The PDK used here is ASAP7 with modified .lib files: the timing, capacitance and power values were changed, while the .lef, .gds and wire RC files are unchanged. All results below are for the modified .lib, and differ from what the original PDK gives.

### src/rtl/pipeline_hazard_ctrl.sv
// -----------------------------------------------------------------------------
// pipeline_hazard_ctrl
// Hazard and stall sequencer for a 5-stage MIPS pipeline. It keeps its own
// shadow copy of the ID/EX and EX/MEM destination and control bits and detects
// load-use hazards. It squashes wrong-path fetches after taken branches and
// jumps, and freezes the pipe while data memory is busy.
//
// Optional feature macro: HAZARD_PERF_CNT_EN (adds stall/flush counters).
//
// Ports:
//   clk, rst_n          clock, asynchronous active-low reset
//   id_*                decoded fields of the instruction in ID
//   ex_branch_taken     branch resolved taken in EX
//   dmem_req/dmem_ready MEM stage data-memory handshake
//   pc_en, ifid_en      PC and IF/ID enables
//   ifid_flush          IF/ID loads a nop
//   idex_bubble         ID/EX loads a nop
//   pipe_en             ID/EX, EX/MEM, MEM/WB enable
//   mem_timeout         sticky: a memory wait was aborted
//   state               FSM state (RUN=0, FLUSH=1, MEM_WAIT=2)
//   stall_cycles, flush_events  (HAZARD_PERF_CNT_EN only) saturating counters
// -----------------------------------------------------------------------------
module pipeline_hazard_ctrl #(
    parameter int unsigned REG_AW      = 5,
    parameter int unsigned FLUSH_EXTRA = 1,
    parameter int unsigned MEM_TIMEOUT = 15
) (
    input  logic              clk,
    input  logic              rst_n,
    input  logic              id_valid,
    input  logic [REG_AW-1:0] id_rs,
    input  logic [REG_AW-1:0] id_rt,
    input  logic              id_uses_rt,
    input  logic [REG_AW-1:0] id_dst,
    input  logic              id_reg_write,
    input  logic              id_mem_read,
    input  logic              id_jump,
    input  logic              ex_branch_taken,
    input  logic              dmem_req,
    input  logic              dmem_ready,
    output logic              pc_en,
    output logic              ifid_en,
    output logic              ifid_flush,
    output logic              idex_bubble,
    output logic              pipe_en,
    output logic              mem_timeout,
    output logic [1:0]        state
`ifdef HAZARD_PERF_CNT_EN
    ,
    output logic [15:0]       stall_cycles,
    output logic [15:0]       flush_events
`endif
);

    typedef enum logic [1:0] {
        ST_RUN      = 2'd0,
        ST_FLUSH    = 2'd1,
        ST_MEM_WAIT = 2'd2
    } state_e;

    localparam logic [2:0] FLUSH_EXTRA_C = 3'(FLUSH_EXTRA);
    localparam logic [7:0] MEM_TIMEOUT_C = 8'(MEM_TIMEOUT);

    state_e            state_q, state_d;
    logic [2:0]        flush_cnt_q, flush_cnt_d;
    logic [7:0]        wait_cnt_q, wait_cnt_d;
    logic              mem_timeout_q, mem_timeout_d;

    // Shadow of the pipeline control bits (EX and MEM stages)
    logic              ex_mem_read_q, ex_reg_write_q;
    logic [REG_AW-1:0] ex_dst_q;
    logic              mem_mem_read_q, mem_reg_write_q;
    logic [REG_AW-1:0] mem_dst_q;

    logic              lu_s;
    logic              mem_stall_s;
    logic              unused_shadow_s;

    // The MEM-stage shadow and ex reg_write are tracked but not consumed here.
    assign unused_shadow_s = ^{ex_reg_write_q, mem_mem_read_q, mem_reg_write_q, mem_dst_q};

    // Load-use: the load in EX writes a register that ID is about to read.
    assign lu_s = ex_mem_read_q && (ex_dst_q != {REG_AW{1'b0}}) && id_valid &&
                  ((ex_dst_q == id_rs) || (id_uses_rt && (ex_dst_q == id_rt)));

    assign mem_stall_s = dmem_req && !dmem_ready;
    assign mem_timeout = mem_timeout_q;
    assign state       = state_q;

    // Next-state and Mealy output decode
    always_comb begin
        state_d       = state_q;
        flush_cnt_d   = flush_cnt_q;
        wait_cnt_d    = wait_cnt_q;
        mem_timeout_d = mem_timeout_q;
        pc_en         = 1'b1;
        ifid_en       = 1'b1;
        pipe_en       = 1'b1;
        ifid_flush    = 1'b0;
        idex_bubble   = 1'b0;
        case (state_q)
            ST_RUN: begin
                if (mem_stall_s) begin
                    pc_en      = 1'b0;
                    ifid_en    = 1'b0;
                    pipe_en    = 1'b0;
                    wait_cnt_d = 8'd1;
                    state_d    = ST_MEM_WAIT;
                end else if (ex_branch_taken) begin
                    ifid_flush  = 1'b1;
                    idex_bubble = 1'b1;
                    flush_cnt_d = FLUSH_EXTRA_C;
                    state_d     = (FLUSH_EXTRA_C != 3'd0) ? ST_FLUSH : ST_RUN;
                end else if (lu_s) begin
                    // A jump seen together with lu is retried once the stall clears.
                    pc_en       = 1'b0;
                    ifid_en     = 1'b0;
                    idex_bubble = 1'b1;
                end else if (id_jump) begin
                    ifid_flush = 1'b1;
                end else begin
                    state_d = ST_RUN;
                end
            end
            ST_FLUSH: begin
                if (mem_stall_s) begin
                    // Freeze; flush_cnt is kept so the flush resumes after the wait.
                    pc_en      = 1'b0;
                    ifid_en    = 1'b0;
                    pipe_en    = 1'b0;
                    wait_cnt_d = 8'd1;
                    state_d    = ST_MEM_WAIT;
                end else begin
                    ifid_flush  = 1'b1;
                    idex_bubble = 1'b1;
                    if (ex_branch_taken) begin
                        flush_cnt_d = FLUSH_EXTRA_C;
                    end else if (flush_cnt_q <= 3'd1) begin
                        flush_cnt_d = 3'd0;
                        state_d     = ST_RUN;
                    end else begin
                        flush_cnt_d = flush_cnt_q - 3'd1;
                    end
                end
            end
            ST_MEM_WAIT: begin
                pc_en   = 1'b0;
                ifid_en = 1'b0;
                pipe_en = 1'b0;
                if (dmem_ready) begin
                    pc_en      = 1'b1;
                    ifid_en    = 1'b1;
                    pipe_en    = 1'b1;
                    wait_cnt_d = 8'd0;
                    state_d    = (flush_cnt_q != 3'd0) ? ST_FLUSH : ST_RUN;
                end else if (wait_cnt_q >= MEM_TIMEOUT_C) begin
                    // Abort: drain the back end once and drop any pending flush.
                    pipe_en       = 1'b1;
                    mem_timeout_d = 1'b1;
                    wait_cnt_d    = 8'd0;
                    flush_cnt_d   = 3'd0;
                    state_d       = ST_RUN;
                end else begin
                    wait_cnt_d = wait_cnt_q + 8'd1;
                end
            end
            default: begin
                state_d     = ST_RUN;
                flush_cnt_d = 3'd0;
                wait_cnt_d  = 8'd0;
            end
        endcase
    end

    // FSM state and counters
    always_ff @(posedge clk or negedge rst_n) begin
        if (!rst_n) begin
            state_q       <= ST_RUN;
            flush_cnt_q   <= 3'd0;
            wait_cnt_q    <= 8'd0;
            mem_timeout_q <= 1'b0;
        end else begin
            state_q       <= state_d;
            flush_cnt_q   <= flush_cnt_d;
            wait_cnt_q    <= wait_cnt_d;
            mem_timeout_q <= mem_timeout_d;
        end
    end

    // Control shadow advances with the pipe; bubbles and invalid slots load zeros
    always_ff @(posedge clk or negedge rst_n) begin
        if (!rst_n) begin
            ex_mem_read_q   <= 1'b0;
            ex_reg_write_q  <= 1'b0;
            ex_dst_q        <= {REG_AW{1'b0}};
            mem_mem_read_q  <= 1'b0;
            mem_reg_write_q <= 1'b0;
            mem_dst_q       <= {REG_AW{1'b0}};
        end else if (pipe_en) begin
            if (idex_bubble || !id_valid) begin
                ex_mem_read_q  <= 1'b0;
                ex_reg_write_q <= 1'b0;
                ex_dst_q       <= {REG_AW{1'b0}};
            end else begin
                ex_mem_read_q  <= id_mem_read;
                ex_reg_write_q <= id_reg_write;
                ex_dst_q       <= id_dst;
            end
            mem_mem_read_q  <= ex_mem_read_q;
            mem_reg_write_q <= ex_reg_write_q;
            mem_dst_q       <= ex_dst_q;
        end
    end

`ifdef HAZARD_PERF_CNT_EN
    logic [15:0] stall_cycles_q, flush_events_q;
    logic        ifid_flush_prev_q;
    logic        flush_event_s;

    // A jump flush in RUN is counted even when it follows another flush cycle.
    assign flush_event_s = (ifid_flush && !ifid_flush_prev_q) ||
                           ((state_q == ST_RUN) && ifid_flush && !ex_branch_taken);

    // Saturating performance counters
    always_ff @(posedge clk or negedge rst_n) begin
        if (!rst_n) begin
            stall_cycles_q    <= 16'd0;
            flush_events_q    <= 16'd0;
            ifid_flush_prev_q <= 1'b0;
        end else begin
            ifid_flush_prev_q <= ifid_flush;
            if (!pc_en && (stall_cycles_q != 16'hFFFF)) begin
                stall_cycles_q <= stall_cycles_q + 16'd1;
            end
            if (flush_event_s && (flush_events_q != 16'hFFFF)) begin
                flush_events_q <= flush_events_q + 16'd1;
            end
        end
    end

    assign stall_cycles = stall_cycles_q;
    assign flush_events = flush_events_q;
`endif

endmodule

### config.mk
export PLATFORM = asap7
export DESIGN_NAME = pipeline_hazard_ctrl
export DESIGN_NICKNAME = d
export VERILOG_FILES = /design/src/rtl/pipeline_hazard_ctrl.sv
export SDC_FILE = /design/constraint.sdc
export NUM_CORES = 1
export LEC_CHECK = 0
export BUFFER_PORTS_ARGS = -buffer_cell BUFx2_ASAP7_75t_R
export CORE_ASPECT_RATIO = 0.6
export CORE_MARGIN = 0.5
export CORE_UTILIZATION = 49
export CORNER = WC
export CTS_CLUSTER_SIZE = 25
export DETAILED_ROUTE_END_ITERATION = 10
export PLACE_DENSITY = 0.78
export SLEW_MARGIN = 15
export SYNTH_ARGS = -nofsm -noshare
export SYNTH_HDL_FRONTEND = slang
export SYNTH_SLANG_ARGS = --single-unit
export WC_NLDM_LIB_FILES = /design/modified/asap7sc7p5t_AO_RVT_SS_nldm_211120.lib /design/modified/asap7sc7p5t_INVBUF_RVT_SS_nldm_220122.lib /design/modified/asap7sc7p5t_OA_RVT_SS_nldm_211120.lib /design/modified/asap7sc7p5t_SIMPLE_RVT_SS_nldm_211120.lib /design/modified/asap7sc7p5t_SEQ_RVT_SS_nldm_220123.lib
### constraint.sdc
# times in ps, capacitances in fF
create_clock -name clk -period 443 [get_ports clk]
set_clock_uncertainty 10 [all_clocks]
set_input_delay 88.6 -clock clk [delete_from_list [all_inputs] [get_ports clk]]
set_output_delay 88.6 -clock clk [all_outputs]
set_load 1 [all_outputs]
### asap7_excerpts/config.mk
# Excerpt of asap7/config.mk
# The design's config.mk overrides what is set with ?=.
export DONT_USE_CELLS          = *x1p*_ASAP7* *xp*_ASAP7*
export DONT_USE_CELLS          += SDF* ICG*
export MIN_ROUTING_LAYER       ?= M2
export MIN_CLK_ROUTING_LAYER   ?= M4
export MAX_ROUTING_LAYER       ?= M7
### asap7_excerpts/tech.lef
# Excerpt of asap7/lef/asap7_tech_1x_201209.lef
LAYER M1
  TYPE ROUTING ;
  DIRECTION VERTICAL ;
  PITCH 0.036 ;
  WIDTH 0.018 ;
END M1
LAYER M2
  TYPE ROUTING ;
  DIRECTION HORIZONTAL ;
  WIDTH 0.018 ;
  PITCH 0.045 0.036 ;
END M2
LAYER M3
  TYPE ROUTING ;
  DIRECTION VERTICAL ;
  PITCH 0.036 ;
  WIDTH 0.018 ;
END M3
LAYER M4
  TYPE ROUTING ;
  DIRECTION HORIZONTAL ;
  PITCH 0.048 ;
  WIDTH 0.024 ;
END M4
LAYER M5
  TYPE ROUTING ;
  DIRECTION VERTICAL ;
  PITCH 0.048 ;
  WIDTH 0.024 ;
END M5
LAYER M6
  TYPE ROUTING ;
  DIRECTION HORIZONTAL ;
  PITCH 0.064 ;
  WIDTH 0.032 ;
END M6
LAYER M7
  TYPE ROUTING ;
  DIRECTION VERTICAL ;
  PITCH 0.064 ;
  WIDTH 0.032 ;
  TYPE ROUTING ;
  DIRECTION VERTICAL ;
END M7
# Excerpt of asap7/lef/asap7sc7p5t_28_R_1x_220121a.lef
SITE asap7sc7p5t
  CLASS CORE ;
  SIZE 0.054 BY 0.270 ;
END asap7sc7p5t
### asap7_excerpts/setRC.tcl
# Excerpt of asap7/setRC.tcl
# kohm/um and fF/um, for estimates until the routed wires are extracted.
set_layer_rc -layer M2 -resistance 4.62311E-02 -capacitance 1.84542E-01
set_layer_rc -layer M3 -resistance 3.63251E-02 -capacitance 1.53955E-01
set_layer_rc -layer M4 -resistance 2.03083E-02 -capacitance 1.89434E-01
set_layer_rc -layer M5 -resistance 1.93005E-02 -capacitance 1.71593E-01
set_layer_rc -layer M6 -resistance 1.18619E-02 -capacitance 1.76146E-01
set_layer_rc -layer M7 -resistance 1.25311E-02 -capacitance 1.47030E-01
set_wire_rc -signal -resistance 3.23151E-02 -capacitance 1.73323E-01
set_wire_rc -clock -resistance 5.13971E-02 -capacitance 1.44549E-01
### asap7_excerpts/modified/cells.lib
/* modified .lib (not the original values) */
/* An excerpt, not the whole library; the values are the modified ones that the flow read. Cells:
   for some kinds of gate, the type with the most total area after synthesis (run 1). Some cells of
   the worst setup path after synthesis (run 1) are included. Delay tables are given for some arcs
   of that path, cut to the rows and columns near its slews and loads. Where several tables fit an
   arc's edges, the slowest sets its delay; tables that set no delay on this path are left out.
   Further tables are examples, with their first few index points only. Units and nominal
   conditions, the same in each file, are given once. Everything else is left out. */
/* /design/modified/asap7sc7p5t_AO_RVT_SS_nldm_211120.lib (modified) */
library (asap7sc7p5t_AO_RVT_SS_nldm_211120) {
  delay_model : table_lookup;
  capacitive_load_unit (1,ff);
  leakage_power_unit : "1pW";
  time_unit : "1ps";
  voltage_unit : "1V";
  input_threshold_pct_fall : 50;
  input_threshold_pct_rise : 50;
  nom_voltage : 0.63;
  output_threshold_pct_fall : 50;
  output_threshold_pct_rise : 50;
  slew_lower_threshold_pct_fall : 10;
  slew_lower_threshold_pct_rise : 10;
  slew_upper_threshold_pct_fall : 90;
  slew_upper_threshold_pct_rise : 90;
  lu_table_template (delay_template_7x7_x1) {
    variable_1 : input_net_transition;
    variable_2 : total_output_net_capacitance;
  }
  cell (AO21x1_ASAP7_75t_R) {
    area : 0.08748;
    leakage_power () {
      value : 654.184;
    }
    pin (Y) {
      direction : output;
      function : "(A1 * A2) + (B)";
      timing () {
        related_pin : "B";
        timing_sense : positive_unate;
        timing_type : combinational;
        when : "(!A1 * A2)";
        cell_rise (delay_template_7x7_x1) {
          index_1 ("20, 40");
          index_2 ("1.44, 2.88");
          values ( \
            "30.5253, 40.1769", \
            "36.3833, 46.0459" \
          );
        }
      }
    }
    pin (A1) {
      direction : input;
      capacitance : 0.601972;
    }
    pin (A2) {
      direction : input;
      capacitance : 0.618055;
    }
    pin (B) {
      direction : input;
      capacitance : 0.619095;
    }
  }
}
/* /design/modified/asap7sc7p5t_INVBUF_RVT_SS_nldm_220122.lib (modified) */
library (asap7sc7p5t_INVBUF_RVT_SS_nldm_211120) {
  lu_table_template (delay_template_7x7_x1) {
    variable_1 : input_net_transition;
    variable_2 : total_output_net_capacitance;
  }
  cell (BUFx2_ASAP7_75t_R) {
    area : 0.0729;
    leakage_power () {
      value : 1188.12;
    }
    pin (Y) {
      direction : output;
      function : "A";
      timing () {
        related_pin : "A";
        timing_sense : positive_unate;
        timing_type : combinational;
        cell_fall (delay_template_7x7_x1) {
          index_1 ("20, 40");
          index_2 ("1.44, 2.88, 5.76");
          values ( \
            "26.3667, 30.0856, 36.4058", \
            "31.9914, 35.7164, 42.0114" \
          );
        }
      }
    }
    pin (A) {
      direction : input;
      capacitance : 0.450785;
    }
  }
  cell (INVx1_ASAP7_75t_R) {
    area : 0.04374;
    leakage_power () {
      value : 452.581;
    }
    pin (Y) {
      direction : output;
      function : "!A";
      timing () {
        related_pin : "A";
        timing_sense : negative_unate;
        timing_type : combinational;
        cell_rise (delay_template_7x7_x1) {
          index_1 ("5, 10, 20");
          index_2 ("0.72, 1.44, 2.88");
          values ( \
            "10.2341, 15.062, 24.5951", \
            "12.0567, 16.9179, 26.4618", \
            "15.6663, 20.6297, 30.1951" \
          );
        }
      }
    }
    pin (A) {
      direction : input;
      capacitance : 0.688732;
    }
  }
}
/* /design/modified/asap7sc7p5t_OA_RVT_SS_nldm_211120.lib (modified) */
library (asap7sc7p5t_OA_RVT_SS_nldm_211120) {
  lu_table_template (delay_template_7x7_x1) {
    variable_1 : input_net_transition;
    variable_2 : total_output_net_capacitance;
  }
  power_lut_template (power_template_7x7_x1) {
    variable_1 : input_transition_time;
    variable_2 : total_output_net_capacitance;
  }
  cell (OA211x2_ASAP7_75t_R) {
    area : 0.11664;
    pin (Y) {
      direction : output;
      function : "(A1 * B * C) + (A2 * B * C)";
      timing () {
        related_pin : "A1";
        timing_sense : positive_unate;
        timing_type : combinational;
        cell_fall (delay_template_7x7_x1) {
          index_1 ("20, 40");
          index_2 ("1.44, 2.88");
          values ( \
            "43.3477, 48.4087", \
            "47.2155, 52.2805" \
          );
        }
      }
    }
    pin (A1) {
      direction : input;
      capacitance : 0.50682;
    }
    pin (A2) {
      direction : input;
      capacitance : 0.539171;
    }
    pin (B) {
      direction : input;
      capacitance : 0.408735;
    }
    pin (C) {
      direction : input;
      capacitance : 0.420175;
    }
  }
  cell (OAI22x1_ASAP7_75t_R) {
    area : 0.1458;
    leakage_power () {
      value : 1204.57;
    }
    pin (Y) {
      direction : output;
      function : "(!A1 * !A2) + (!B1 * !B2)";
      internal_power () {
        related_pin : "B2";
        when : "(!A1 * A2 * !B1)";
        rise_power (power_template_7x7_x1) {
          index_1 ("5, 10, 20");
          index_2 ("0.72, 1.44, 2.88");
          values ( \
            "0.311214, 0.3122, 0.313078", \
            "0.307419, 0.307923, 0.310062", \
            "0.304246, 0.303171, 0.306734" \
          );
        }
      }
    }
    pin (A1) {
      direction : input;
      capacitance : 1.10474;
    }
    pin (A2) {
      direction : input;
      capacitance : 1.25976;
    }
    pin (B1) {
      direction : input;
      capacitance : 1.00819;
    }
    pin (B2) {
      direction : input;
      capacitance : 1.16309;
    }
  }
}
/* /design/modified/asap7sc7p5t_SIMPLE_RVT_SS_nldm_211120.lib (modified) */
library (asap7sc7p5t_SIMPLE_RVT_SS_nldm_211120) {
  lu_table_template (delay_template_7x7_x1) {
    variable_1 : input_net_transition;
    variable_2 : total_output_net_capacitance;
  }
  power_lut_template (power_template_7x7_x1) {
    variable_1 : input_transition_time;
    variable_2 : total_output_net_capacitance;
  }
  cell (AND5x1_ASAP7_75t_R) {
    area : 0.11664;
    leakage_power () {
      value : 856.492;
    }
    pin (Y) {
      direction : output;
      function : "(A * B * C * D * E)";
      timing () {
        related_pin : "E";
        timing_sense : positive_unate;
        timing_type : combinational;
        cell_rise (delay_template_7x7_x1) {
          index_1 ("5, 10");
          index_2 ("5.76, 11.52");
          values ( \
            "96.2186, 135.909", \
            "97.5405, 137.195" \
          );
        }
      }
    }
    pin (A) {
      direction : input;
      capacitance : 0.466593;
    }
    pin (B) {
      direction : input;
      capacitance : 0.420093;
    }
    pin (C) {
      direction : input;
      capacitance : 0.418809;
    }
    pin (D) {
      direction : input;
      capacitance : 0.41853;
    }
    pin (E) {
      direction : input;
      capacitance : 0.455409;
    }
  }
  cell (NAND2x1_ASAP7_75t_R) {
    area : 0.08748;
    leakage_power () {
      value : 673.134;
    }
    pin (Y) {
      direction : output;
      function : "(!A) + (!B)";
    }
    pin (A) {
      direction : input;
      capacitance : 0.897152;
    }
    pin (B) {
      direction : input;
      capacitance : 0.896711;
    }
  }
  cell (NAND3x1_ASAP7_75t_R) {
    area : 0.16038;
    pin (Y) {
      direction : output;
      function : "(!A) + (!B) + (!C)";
      timing () {
        related_pin : "B";
        timing_sense : negative_unate;
        timing_type : combinational;
        cell_fall (delay_template_7x7_x1) {
          index_1 ("10, 20, 40");
          index_2 ("0.72, 1.44");
          values ( \
            "14.6867, 18.1509", \
            "17.5925, 21.2213", \
            "21.5421, 25.9355" \
          );
        }
      }
    }
    pin (A) {
      direction : input;
      capacitance : 1.16914;
    }
    pin (B) {
      direction : input;
      capacitance : 1.13598;
    }
    pin (C) {
      direction : input;
      capacitance : 1.0857;
    }
  }
  cell (NOR2x2_ASAP7_75t_R) {
    area : 0.1458;
    leakage_power () {
      value : 1298.43;
    }
    pin (Y) {
      direction : output;
      function : "(!A * !B)";
      timing () {
        related_pin : "A";
        timing_sense : negative_unate;
        timing_type : combinational;
        cell_rise (delay_template_7x7_x1) {
          index_1 ("5, 10");
          index_2 ("1.44, 2.88");
          values ( \
            "13.1219, 17.5611", \
            "14.6473, 19.1174" \
          );
        }
      }
    }
    pin (A) {
      direction : input;
      capacitance : 2.04545;
    }
    pin (B) {
      direction : input;
      capacitance : 2.17776;
    }
  }
  cell (OR3x1_ASAP7_75t_R) {
    area : 0.08748;
    leakage_power () {
      value : 552.8;
    }
    pin (Y) {
      direction : output;
      function : "(A) + (B) + (C)";
      timing () {
        related_pin : "A";
        timing_sense : positive_unate;
        timing_type : combinational;
        cell_rise (delay_template_7x7_x1) {
          index_1 ("5, 10");
          index_2 ("0.72, 1.44, 2.88");
          values ( \
            "12.128, 15.2005, 21.0879", \
            "13.2275, 16.315, 22.2302" \
          );
        }
      }
    }
    pin (A) {
      direction : input;
      capacitance : 0.505245;
    }
    pin (B) {
      direction : input;
      capacitance : 0.470031;
    }
    pin (C) {
      direction : input;
      capacitance : 0.47051;
    }
  }
  cell (TIEHIx1_ASAP7_75t_R) {
    area : 0.04374;
    leakage_power () {
      value : 0.552975;
    }
    pin (H) {
      direction : output;
      function : "1";
    }
  }
  cell (XOR2x2_ASAP7_75t_R) {
    area : 0.16038;
    leakage_power () {
      value : 1942;
    }
    pin (Y) {
      direction : output;
      function : "(A * !B) + (!A * B)";
      timing () {
        related_pin : "B";
        timing_sense : negative_unate;
        timing_type : combinational;
        when : "A";
        cell_rise (delay_template_7x7_x1) {
          index_1 ("5, 10, 20");
          index_2 ("1.44, 2.88");
          values ( \
            "29.3103, 32.9537", \
            "30.3547, 34.0013", \
            "32.5079, 36.1576" \
          );
        }
      }
      internal_power () {
        related_pin : "B";
        when : "!A";
        rise_power (power_template_7x7_x1) {
          index_1 ("5, 10, 20");
          index_2 ("1.44, 2.88, 5.76");
          values ( \
            "0.27707, 0.285545, 0.29507", \
            "0.27537, 0.283503, 0.293105", \
            "0.27307, 0.28088, 0.290299" \
          );
        }
      }
    }
    pin (A) {
      direction : input;
      capacitance : 0.787947;
    }
    pin (B) {
      direction : input;
      capacitance : 0.838075;
    }
  }
}
/* /design/modified/asap7sc7p5t_SEQ_RVT_SS_nldm_220123.lib (modified) */
library (asap7sc7p5t_SEQ_RVT_SS_nldm_220123) {
  lu_table_template (delay_template_7x7) {
    variable_1 : input_net_transition;
    variable_2 : total_output_net_capacitance;
  }
  power_lut_template (passive_power_template_7x1) {
    variable_1 : input_transition_time;
  }
  cell (DFFASRHQNx1_ASAP7_75t_R) {
    area : 0.37908;
    leakage_power () {
      value : 1962.15;
    }
    pin (QN) {
      direction : output;
      function : "IQN";
      timing () {
        related_pin : "CLK";
        timing_sense : non_unate;
        timing_type : rising_edge;
        cell_rise (delay_template_7x7) {
          index_1 ("5, 10, 20");
          index_2 ("0.72, 1.44");
          values ( \
            "57.3124, 63.4918", \
            "58.7124, 64.9029", \
            "61.5383, 67.7348" \
          );
        }
      }
    }
    pin (CLK) {
      direction : input;
      capacitance : 0.568516;
      internal_power () {
        when : "(!D * !RESETN * !SETN * !QN)";
        rise_power (passive_power_template_7x1) {
          index_1 ("5, 10, 20");
          values ( \
            "0.362978, 0.36029, 0.356032" \
          );
        }
      }
    }
    pin (D) {
      direction : input;
      capacitance : 0.691432;
    }
    pin (RESETN) {
      direction : input;
      capacitance : 0.922273;
    }
    pin (SETN) {
      direction : input;
      capacitance : 1.3446;
    }
    ff (IQN,IQNN) {
      clear : "!SETN";
      clocked_on : "CLK";
      next_state : "!D";
      preset : "!RESETN";
    }
  }
}
The following results are with the modified .lib, not the original.
Word level (Yosys, flattened, before mapping)
Cells that the tools add are included.
{"block": "word_totals", "ff_bits": 20, "out_inout_bits": 8, "wordCells": 85}
{"block": "op_classes", "add_sub_neg": 2, "n_lt_le_gt_ge": 2, "n_eq_ne": 15, "mux": 43, "n_bitwise": 1, "reduce_logical": 16}
{"op": "$mux 8", "n": 3}
{"op": "$mux 3", "n": 7}
{"op": "$mux 2", "n": 9}
{"op": "$mux 1", "n": 16}
{"op": "$pmux 8 s2", "n": 1}
{"op": "$eq 5x5->1", "n": 2}
{"op": "$ne 2x2->1 const B", "n": 5}
{"op": "$reduce_and 5->1", "n": 2}
{"op": "$ne 3x3->1 const B", "n": 3}
{"op": "$pmux 3 s3", "n": 1}
{"op": "$add 8x1->8 const B", "n": 1}
{"op": "$ge 8x4->1 const B", "n": 1}
{"op": "$ne 4x4->1 const B", "n": 2}
{"op": "$pmux 1 s2", "n": 3}
{"op": "$pmux 2 s3", "n": 1}
{"op": "$logic_and 1x1->1", "n": 5}
{"op": "$mux 5", "n": 1}
{"op": "$reduce_bool 5->1", "n": 1}
{"op": "$le 3x1->1 const B", "n": 1}
{"op": "$pmux 1 s3", "n": 1}
{"op": "$reduce_and 3->1", "n": 1}
{"op": "$reduce_bool 3->1", "n": 1}
{"op": "$sub 3x1->3 const B", "n": 1}
{"op": "$eq 2x1->1 const B", "n": 1}
{"op": "other kinds (7)", "n": 9}

Depth between registers and ports, before layout
Gate-level depths: netlist (run 1).
{"block": "depth", "word_depth": 10, "mapped_depth": 7}

Least setup slack after synthesis (run 1)
Ideal clock, no wire load.
{"block": "synth_timing", "path_kind": "input to output", "from": "input id_rs[2]", "to": "output pc_en", "arrival_time_ps": 304.5, "required_time_ps": 344.4, "slack_ps": 39.9, "path_stages": 6, "n_path_buf": 1, "cell_sequence": "XOR2x2 > AND5x1 > AO21x1 > NAND3x1 > OA211x2 > BUFx2"}
{"block": "synth_via", "elab_chain_cells": 7}
{"element": "start, declared", "line_no": "31", "source": "input logic [REG_AW-1:0] id_rs,"}
{"element": "$eq 5x5->1", "line_no": "84", "source": "((ex_dst_q == id_rs) || (id_uses_rt && (ex_dst_q == id_rt)));"}
{"element": "$logic_or 1x1->1", "line_no": "84"}
{"element": "$logic_and 1x1->1", "line_no": "83", "source": "assign lu_s = ex_mem_read_q && (ex_dst_q != {REG_AW{1'b0}}) && id_valid &&"}
{"element": "$mux 1 (3 in series)"}
{"element": "$pmux 1 s3"}
{"element": "end, declared", "line_no": "41", "source": "output logic pc_en,"}
Every way passes these cells.

Worst setup path after layout (run 1)
{"block": "layout_timing", "from": "register ex_dst_q[1]", "to": "output ifid_en"}
{"block": "layout_via", "elab_chain_cells": 8, "elab_cells_between_ends": 12}
{"element": "start, declared", "line_no": "71", "source": "logic [REG_AW-1:0] ex_dst_q;"}
{"element": "start signal, assigned", "line_no": "195", "source": "ex_dst_q <= {REG_AW{1'b0}};"}
{"element": "start signal, assigned", "line_no": "203", "source": "ex_dst_q <= {REG_AW{1'b0}};"}
{"element": "start signal, assigned", "line_no": "207", "source": "ex_dst_q <= id_dst;"}
{"element": "$eq 5x5->1 or $reduce_bool 5->1 (tied branches)", "line_no": "84, 83"}
{"element": "$logic_and 1x1->1 (on tied branches)", "line_no": "84, 83"}
{"element": "$logic_or 1x1->1 or $logic_and 1x1->1 (tied branches)", "line_no": "84, 83"}
{"element": "$logic_and 1x1->1 *", "line_no": "83"}
{"element": "$mux 1 *", "line_no": "114", "source": "end else if (lu_s) begin"}
{"element": "$mux 1 *", "line_no": "109", "source": "end else if (ex_branch_taken) begin"}
{"element": "$mux 1 *", "line_no": "103", "source": "if (mem_stall_s) begin"}
{"element": "$pmux 1 s3 *", "line_no": "101", "source": "case (state_q)"}
{"element": "end, declared", "line_no": "42", "source": "output logic ifid_en,"}
Every way passes the cells marked *; elsewhere a longest branch is shown, timed or not.

Cells and area after synthesis (run 1), for the excerpt's cell types
{"cell": "DFFASRHQNx1", "n": 16, "total_area_um2": 6.065}
{"cell": "XOR2x2", "n": 10, "total_area_um2": 1.604}
{"cell": "OAI22x1", "n": 6, "total_area_um2": 0.875}
{"cell": "INVx1", "n": 15, "total_area_um2": 0.656}
{"cell": "AO21x1", "n": 7, "total_area_um2": 0.612}
{"cell": "OR3x1", "n": 5, "total_area_um2": 0.437}
{"cell": "BUFx2", "n": 5, "total_area_um2": 0.364}
{"cell": "AND5x1", "n": 3, "total_area_um2": 0.350}
{"cell": "OA211x2", "n": 2, "total_area_um2": 0.233}
{"cell": "NAND2x1", "n": 2, "total_area_um2": 0.175}
{"cell": "NAND3x1", "n": 1, "total_area_um2": 0.160}
{"cell": "NOR2x2", "n": 1, "total_area_um2": 0.146}
{"cell": "TIEHIx1", "n": 1, "total_area_um2": 0.044}
{"cell": "other types (19)", "n": 39, "total_area_um2": 4.126}
{"cell": "total", "n": 113, "total_area_um2": 15.848}

Cell delays on the worst setup path before layout (run 1)
Ideal clock, no wire load.
{"block": "synth_launch", "path_kind": "input to output", "input_arrival_ps": 88.6}
{"cell": "XOR2x2", "arc": "B -> Y", "edges": "fall -> rise", "input_transition_ps": 0.0, "load_cap_fF": 0.46, "arc_delay_ps": 25.8, "t_out_ps": 114.4}
{"cell": "AND5x1", "arc": "E -> Y", "edges": "rise -> rise", "input_transition_ps": 8.3, "load_cap_fF": 0.61, "arc_delay_ps": 61.7, "t_out_ps": 176.0}
{"cell": "AO21x1", "arc": "B -> Y", "edges": "rise -> rise", "input_transition_ps": 25.2, "load_cap_fF": 2.14, "arc_delay_ps": 36.7, "t_out_ps": 212.7}
{"cell": "NAND3x1", "arc": "B -> Y", "edges": "rise -> fall", "input_transition_ps": 37.4, "load_cap_fF": 0.97, "arc_delay_ps": 22.5, "t_out_ps": 235.3}
{"cell": "OA211x2", "arc": "A1 -> Y", "edges": "fall -> fall", "input_transition_ps": 22.5, "load_cap_fF": 1.45, "arc_delay_ps": 43.9, "t_out_ps": 279.1}
{"cell": "BUFx2", "arc": "A -> Y", "edges": "fall -> fall", "input_transition_ps": 20.4, "load_cap_fF": 1.00, "arc_delay_ps": 25.3, "t_out_ps": 304.5}
{"block": "synth_path_end", "arrival_time_ps": 304.5, "required_time_ps": 344.4, "slack_ps": 39.9}

The following results are with the modified .lib, not the original.
==> summary.md, run 1 <==
| Metric | Value |
|---|---|
| Crit path required time | 344 ps |
| Largest net degree at the start of global routing | 17 |
| Setup tns final | -56.5 ps |
| Critical path's top delay family | flip-flops |
| CTS buffer count | 3 |
| Synth Register Bits | 16 |
| Total routed wirelength | 287 microns |
| Overflow after GRT | 0 |
| H-tree depth | 1 |
| Syn Area/Cell | around 0.14 sq um |
| RSZ-0062 raised after global routing | true |
| Max Root-Sink Buffers | 2 |
| Number of remaining DRC errors | 0 |
| Fin. Hold Viols | 0 |
| Slew Viols, Final | 0 |
| Commonest non-fill, non-tap cell in the layout | BUFx2 |
| Clock Sinks | 16 |
| CTS Hold Bufs | 0 |
| DR vias | approximately 1200 |
| Worst Max-Slew Pin Slew | around 110 ps |
| Worst rel slew slack | 0.661 |
| IO buf count | 31 |
| Adder-cell share of the synthesized area | 0 |
| Post-synthesis xor/xnor area fraction | 0.101 |
| Most frequent cells in the layout | 30 x BUFx2, 16 x DFFASRHQNx1, 16 x TIEHIx1 |
| Clock transition at the registers of the reported paths | between 40 and 50 ps |
| Cell area after synthesis | 15.8 sq um |
| Post-layout net count | between 150 and 200 |
| Number of global-route vias before repair | around 1100 |
| Yosys top cell by area | DFFASRHQNx1 |
| Critical Path AT | 360 ps |
| Crit share post-route | 1.03 |
| Buf/Inv on CP | 1 |
| Pwr dens | about 6800 mW/mm^2 |
| Layout area overhead | 28.1% |
| Final WS setup | -15.5 ps |
| Routability congestion estimate from global placement | 0.506 |
| CP Capture Type | output port |
| Antenna cells | 0 |
| Ports | 33 |
| Synth top area share | 0.383 |
| WL per Instance | 1.46 microns |
| R2r setup slk | between 70 and 80 ps |
| Yosys cell types | 32 |
| Critical R2R Capture | flush_cnt_q[1] |
| Endpoints failing setup | 4 |
| Routed Antenna Nets | 0 |
| Startpoint Class | register |
| Outcome | finished, violations left |
| Die Span Y | 5.41 microns |
| Failing checks | negative setup slack |
| DR iter-0 viols | 30 |
| Sequential-to-total area share from yosys stat | 0.383 |
| Initial core utilization | 0.503 |
| Worst path slowest cell | DFFASRHQNx1 |
| CTS tree | built |
| Lkg Pwr | 107 nW |
| Layout Utilization | 0.644 |
| Main combinational cell family by area after synthesis | compound AO/OA/AOI/OAI gates |
| Crit path max fanout | 4 |
| Min Tclk post-route | 458 ps |
| Tot Pwr | 0.138 mW |
| Root buffer selected by CTS | BUFx2 |
| All-Layer GR Usage | 0.0868 |
| First-pass GRT wire length | approximately 480 microns |
| Synth top area cells | DFFASRHQNx1 38%, XOR2x2 10%, OAI22x1 5.5%, OAI21x1 4.4%, INVx1 4.1% |
| Post-Syn Instances | 113 |
| Core area | about 31 sq um |
| Row cnt | 16 |
| Synthesis warning total | 1 |
| Cell-by-cell trace of the critical path | XOR2x2, AND5x2, AO21x2, NAND3x1, OA211x2, BUFx3 |
| Die Wd | 8.34 microns |
| Share of layout cells above drive strength 1 | 0.463 |
| Crit Reg-Reg Startpoint | state[1] |
| Cells on worst reg2reg path | 5 |
| Post-DP HPWL | 231 microns |
| Clock network latency to the later pin of the worst-skew pair | ~54 ps |
| Max IR drop VDD | just under 2 mV |
| Compound-gate portion of the synthesized area | 0.238 |
| Simple-gate share of the synthesized area | 0.184 |
| Worst hold path class | in2async |
| FMAX | around 2.2 GHz |
| CP max stage delay | 89 ps |
| Die area | 45.1 sq um |
| CP Class | reg2out |
| 1st-pass router iterations | 4 |
| Via-to-Cell Ratio | between 6 and 7 |
| Total of max-cap violations | 0 |
flip-flops by register name (all words and copies together) (netlist names):
register,count
ex_dst_q,5
wait_cnt_q,4
flush_cnt_q,3
state,2
ex_mem_read_q,1
mem_timeout,1
worst max-delay path by stage:
stage,start,cells after the start,to,slack [ps]
floorplan,id_rs[2],6,pc_en,40
global placement,id_rs[2],7,ifid_en,12
detailed placement,id_rs[2],7,ifid_en,11
CTS,ex_dst_q[1],6,ifid_flush,-25
global route,ex_dst_q[1],6,pc_en,-25
finish,ex_dst_q[1],6,ifid_en,-15
synthesized netlist by cell type (all sizes together):
| cell type | instances |
|---|---|
| DFFASRHQN | 16 |
| AOI21 | 4 |
| NAND3 | 1 |
| OA21 | 5 |
| AND2 | 2 |
| AND4 | 3 |
| AND3 | 4 |
| OR4 | 3 |
| TIEHI | 1 |
| AO22 | 2 |
| OAI21 | 6 |
| INV | 17 |
| NOR2 | 2 |
| XOR2 | 10 |
| NAND2 | 2 |
| OR2 | 4 |
| OA211 | 2 |
| OAI22 | 6 |
| OR3 | 5 |
| BUF | 7 |
| AND5 | 3 |
| AO21 | 8 |
metrics by stage:
stage / worst slack (ps) / area (sq um) / std cells / hold WS (ps)
finish: -15.5 / 20.3 / 196 / 37.3
global route: -25.0 / 20.3 / 196 / 39.9
CTS: -24.7 / 20.1 / 194 / 40.4
detailed placement: 11.0 / 19.4 / 188 / 55.0
global placement: 12.5 / 19.4 / 188 / 53.6
floorplan: 39.9 / 16.5 / 128 / 50.9
per-layer routing:
metal,vias to the layer above,routed length (microns),global-route usage
M2,630,109,0.195
M4,31,26,0.0347
M7,-,0,0
M3,67,132,0.165
M6,0,0,0
M5,0,17,0.0330
M1,474,-,-
repair_timing:
| item | 4_1_cts | 5_1_grt |
|---|---|---|
| setup buffers | 3 | 2 |
| cloned | 0 | 0 |
| gates resized for setup | 5 | 1 |
| endpoints found under the setup margin | 4 | 4 |
| pin swaps | 5 | 1 |
logic make-up (layout without fill, tap and decap cells):
group	Yosys count	count (layout)
XOR/XNOR	10	10
AND/OR/NAND/NOR	29	29
AO/OA/AOI/OAI	33	33
other	1	16
buffers and inverters	24	60
flip-flops	16	16
where the power goes:
group	internal, mW	switching (mW)
combinational	0.0344	0.0201
clock	0.00838	0.0116
sequential	0.0554	0.00790
worst register-to-register path, stage by stage, from the launching register on:
cell         delay, ps
DFFASRHQNx1        102
INVx3               38
AOI21x1             43
AO22x2              58
AND5x1              69
AO21x2              29
area by class of cell:
cell class	instances	area, sq um
Multi-Input combinational cell	72	8.49
Tie cell	16	0.700
Clock buffer	3	0.219
Tap cell	32	0.933
Sequential cell	16	6.07
Inverter	17	0.787
Timing Repair Buffer	40	3.11
Fill cell	194	11.2
No activity file was read; power rests on OpenSTA's default activity.
==> run 2: changes to the inputs <==
==> constraint.sdc (replaced) <==
# times in ps, capacitances in fF
create_clock -name clk -period 580 [get_ports clk]
set_clock_uncertainty 10 [all_clocks]
set_input_delay 116 -clock clk [delete_from_list [all_inputs] [get_ports clk]]
set_output_delay 116 -clock clk [all_outputs]
set_load 1 [all_outputs]
The following results are with the modified .lib, not the original.
==> run 2 against run 1 <==
Effect of this change:
- largest cell class unchanged
- the run now ends clean
- register-to-register slack improved by 120 ps
- final area down 4.7%
- power is 27% lower
- critical path depth unchanged
- largest power group unchanged
==> summary.md, run 2 (synthesis results as in run 1) <==
| Metric | Value |
|---|---|
| Clock transition at the registers of the reported paths | 41 ps (about the same) |
| Pwr dens | 5170 mW/mm^2 (was 6790 mW/mm^2) |
| Critical Path AT | 386 ps (was 360 ps) |
| Overflow after GRT | 0 (unchanged) |
| Endpoints failing setup | 0 (was 4) |
| Root buffer selected by CTS | BUFx2 (unchanged) |
| CP Capture Type | output port (unchanged) |
| IO buf count | 31 (unchanged) |
| Postcts setup bufs | 0 (was 3) |
| Worst Hold Launch | mem_timeout |
| First-pass GRT wire length | 471 microns (was 478 microns) |
| Ports | 33 (unchanged) |
| Worst hold path class | reg2reg (was in2async) |
| Row cnt | 16 (unchanged) |
| Post-place instance area | 19.1 sq um (was 19.4 sq um) |
| CTS buffer count | 3 (unchanged) |
| Design Area, Final | 19.3 sq um (was 20.3 sq um) |
| Commonest non-fill, non-tap cell in the layout | BUFx2 (unchanged) |
| Number of global-route vias before repair | 1137 (was 1148) |
| Crit share post-route | 0.882 |
| Worst Max-Slew Pin Slew | 109 ps (was 108 ps) |
| DR vias | 1222 (was 1202) |
| Startpoint Class | register (unchanged) |
| Antenna cells | 0 (unchanged) |
| WL per Instance | 1.50 microns (was 1.46 microns) |
| Crit Reg-Reg Startpoint | state[1] (unchanged) |
| Routed Antenna Nets | 0 (unchanged) |
| Clock Sinks | 16 (unchanged) |
| Total of max-cap violations | 0 (unchanged) |
| CP Class | reg2out (unchanged) |
| Routability congestion estimate from global placement | 0.507 (was 0.506) |
| 1st-pass router iterations | 3 (was 4) |
| Post-DP HPWL | 233 microns (was 231 microns) |
| Worst rel slew slack | 0.660 (was 0.661) |
| Die Span Y | 5.41 microns (unchanged) |
| Crit path required time | 454 ps (was 344 ps) |
| Multi-input logic area | 8.30 sq um (was 8.49 sq um) |
| Tot Pwr | 0.100 mW (was 0.138 mW) |
| Die area | 45.1 sq um (unchanged) |
| Initial core utilization | 0.503 (unchanged) |
| Lkg Pwr | 97.0 nW (was 107 nW) |
| Filler cells | 166 (was 194) |
| Largest net degree at the start of global routing | 17 (unchanged) |
| Sequential Area | 6.07 sq um (unchanged) |
| DR iter-0 viols | 45 (was 30) |
| Setup tns final | 0 ps (was -56.5 ps) |
| Outcome | finished, final reports clean (was finished, violations left) |
| CTS Hold Bufs | 0 (unchanged) |
| Min Tclk post-route | 512 ps |
| Clock network latency to the later pin of the worst-skew pair | 54 ps (about the same) |
| Slew Viols, Final | 0 (unchanged) |
| All-Layer GR Usage | 0.0856 (was 0.0868) |
| Number of flip-flops under the largest register name | 5 (unchanged) |
| Max Root-Sink Buffers | 2 (unchanged) |
| Layout area overhead | 22.1% (was 28.1%) |
| Most frequent cells in the layout | 34 x BUFx2, 16 x DFFASRHQNx1, 16 x TIEHIx1 (was 30 x BUFx2, 16 x DFFASRHQNx1, 16 x TIEHIx1) |
| Die Wd | 8.34 microns (unchanged) |
| Max IR drop VDD | 1.17 mV (was 1.94 mV) |
| Layout Utilization | 0.614 (was 0.644) |
| Core area | 31.5 sq um (unchanged) |
| CTS tree | built (unchanged) |
| Largest registers | ex_dst_q (5), wait_cnt_q (4), flush_cnt_q (3) (unchanged) |
| Resized Gates After CTS | 0 (was 5) |
| Fin. Hold Viols | 0 (unchanged) |
| Via-to-Cell Ratio | 6.50 (was 6.13) |
| Total routed wirelength | 282 microns (was 287 microns) |
| Share of layout cells above drive strength 1 | 0.423 (was 0.463) |
| Most flop-heavy register | ex_dst_q (unchanged) |
| H-tree depth | 1 (unchanged) |
| Number of remaining DRC errors | 0 (unchanged) |
| Crit path from | ex_dst_q[2] (was ex_dst_q[1]) |
| RSZ-0062 raised after global routing | false (was true) |
| FMAX | 1.95 GHz |
| Crit path max fanout | 4 (unchanged) |
| Post-layout net count | 183 (was 191) |
-- run 2: cell count changes in the layout (fill, tap and decap cells not counted) --
cell and delta:
AO21x1 +1, AND5x2 -1, BUFx3 -12, BUFx2 +4
AO21x2 -1, AND5x1 +1
-- run 2: cell type report --
type | instances | area share
repair buffers | 32 | 0.121
well taps | 32 | 0.0482
clock buffers | 3 | 0.0113
tie cells | 16 | 0.0362
inverters | 17 | 0.0407
multi-input cells | 72 | 0.429
flip-flops and latches | 16 | 0.313
-- run 2: final timing paths --
path	cells after the start	end	slack [ps]
min reg2reg	1	mem_timeout	53
min	1	mem_timeout	53
max	6	ifid_en	68
min in group asynchronous	1	mem_timeout	63
max in group asynchronous	1	flush_cnt_q[2]	463
max reg2reg	6	flush_cnt_q[1]	198
-- run 2: report_power, final --
group          total, mW  switching [mW]  internal, mW  leakage (nW)
logic             0.0356          0.0135        0.0220          78.2
registers         0.0493         0.00702        0.0423          17.0
clock network     0.0152         0.00875       0.00640          1.78
total              0.100          0.0293        0.0707          97.0
-- run 2: metrics by stage --
step | instances | setup WS (ps) | hold WS [ps]
floorplan | 128 | 122 | 50.9
global placement | 185 | 94.9 | 53.6
detailed placement | 185 | 93.4 | 55.4
CTS | 188 | 72.9 | 54.5
global route | 188 | 64.3 | 58.1
finish | 188 | 68.3 | 53.1
-- run 2: worst max-delay path, stage by stage (launching register included) --
cell         delay, ps
DFFASRHQNx1         94
XOR2x2              36
AND5x1              63
AO21x1              42
NAND3x1             26
OA211x2             45
BUFx2               26
-- run 2: routing by layer --
| layer | vias to the layer above | track usage | wire [microns] |
|---|---|---|---|
| M7 | - | 0 | 0 |
| M6 | 0 | 0 | 0 |
| M5 | 0 | 0.0288 | 15 |
| M4 | 35 | 0.0281 | 22 |
| M3 | 88 | 0.170 | 136 |
| M2 | 641 | 0.192 | 109 |
| M1 | 458 | - | - |
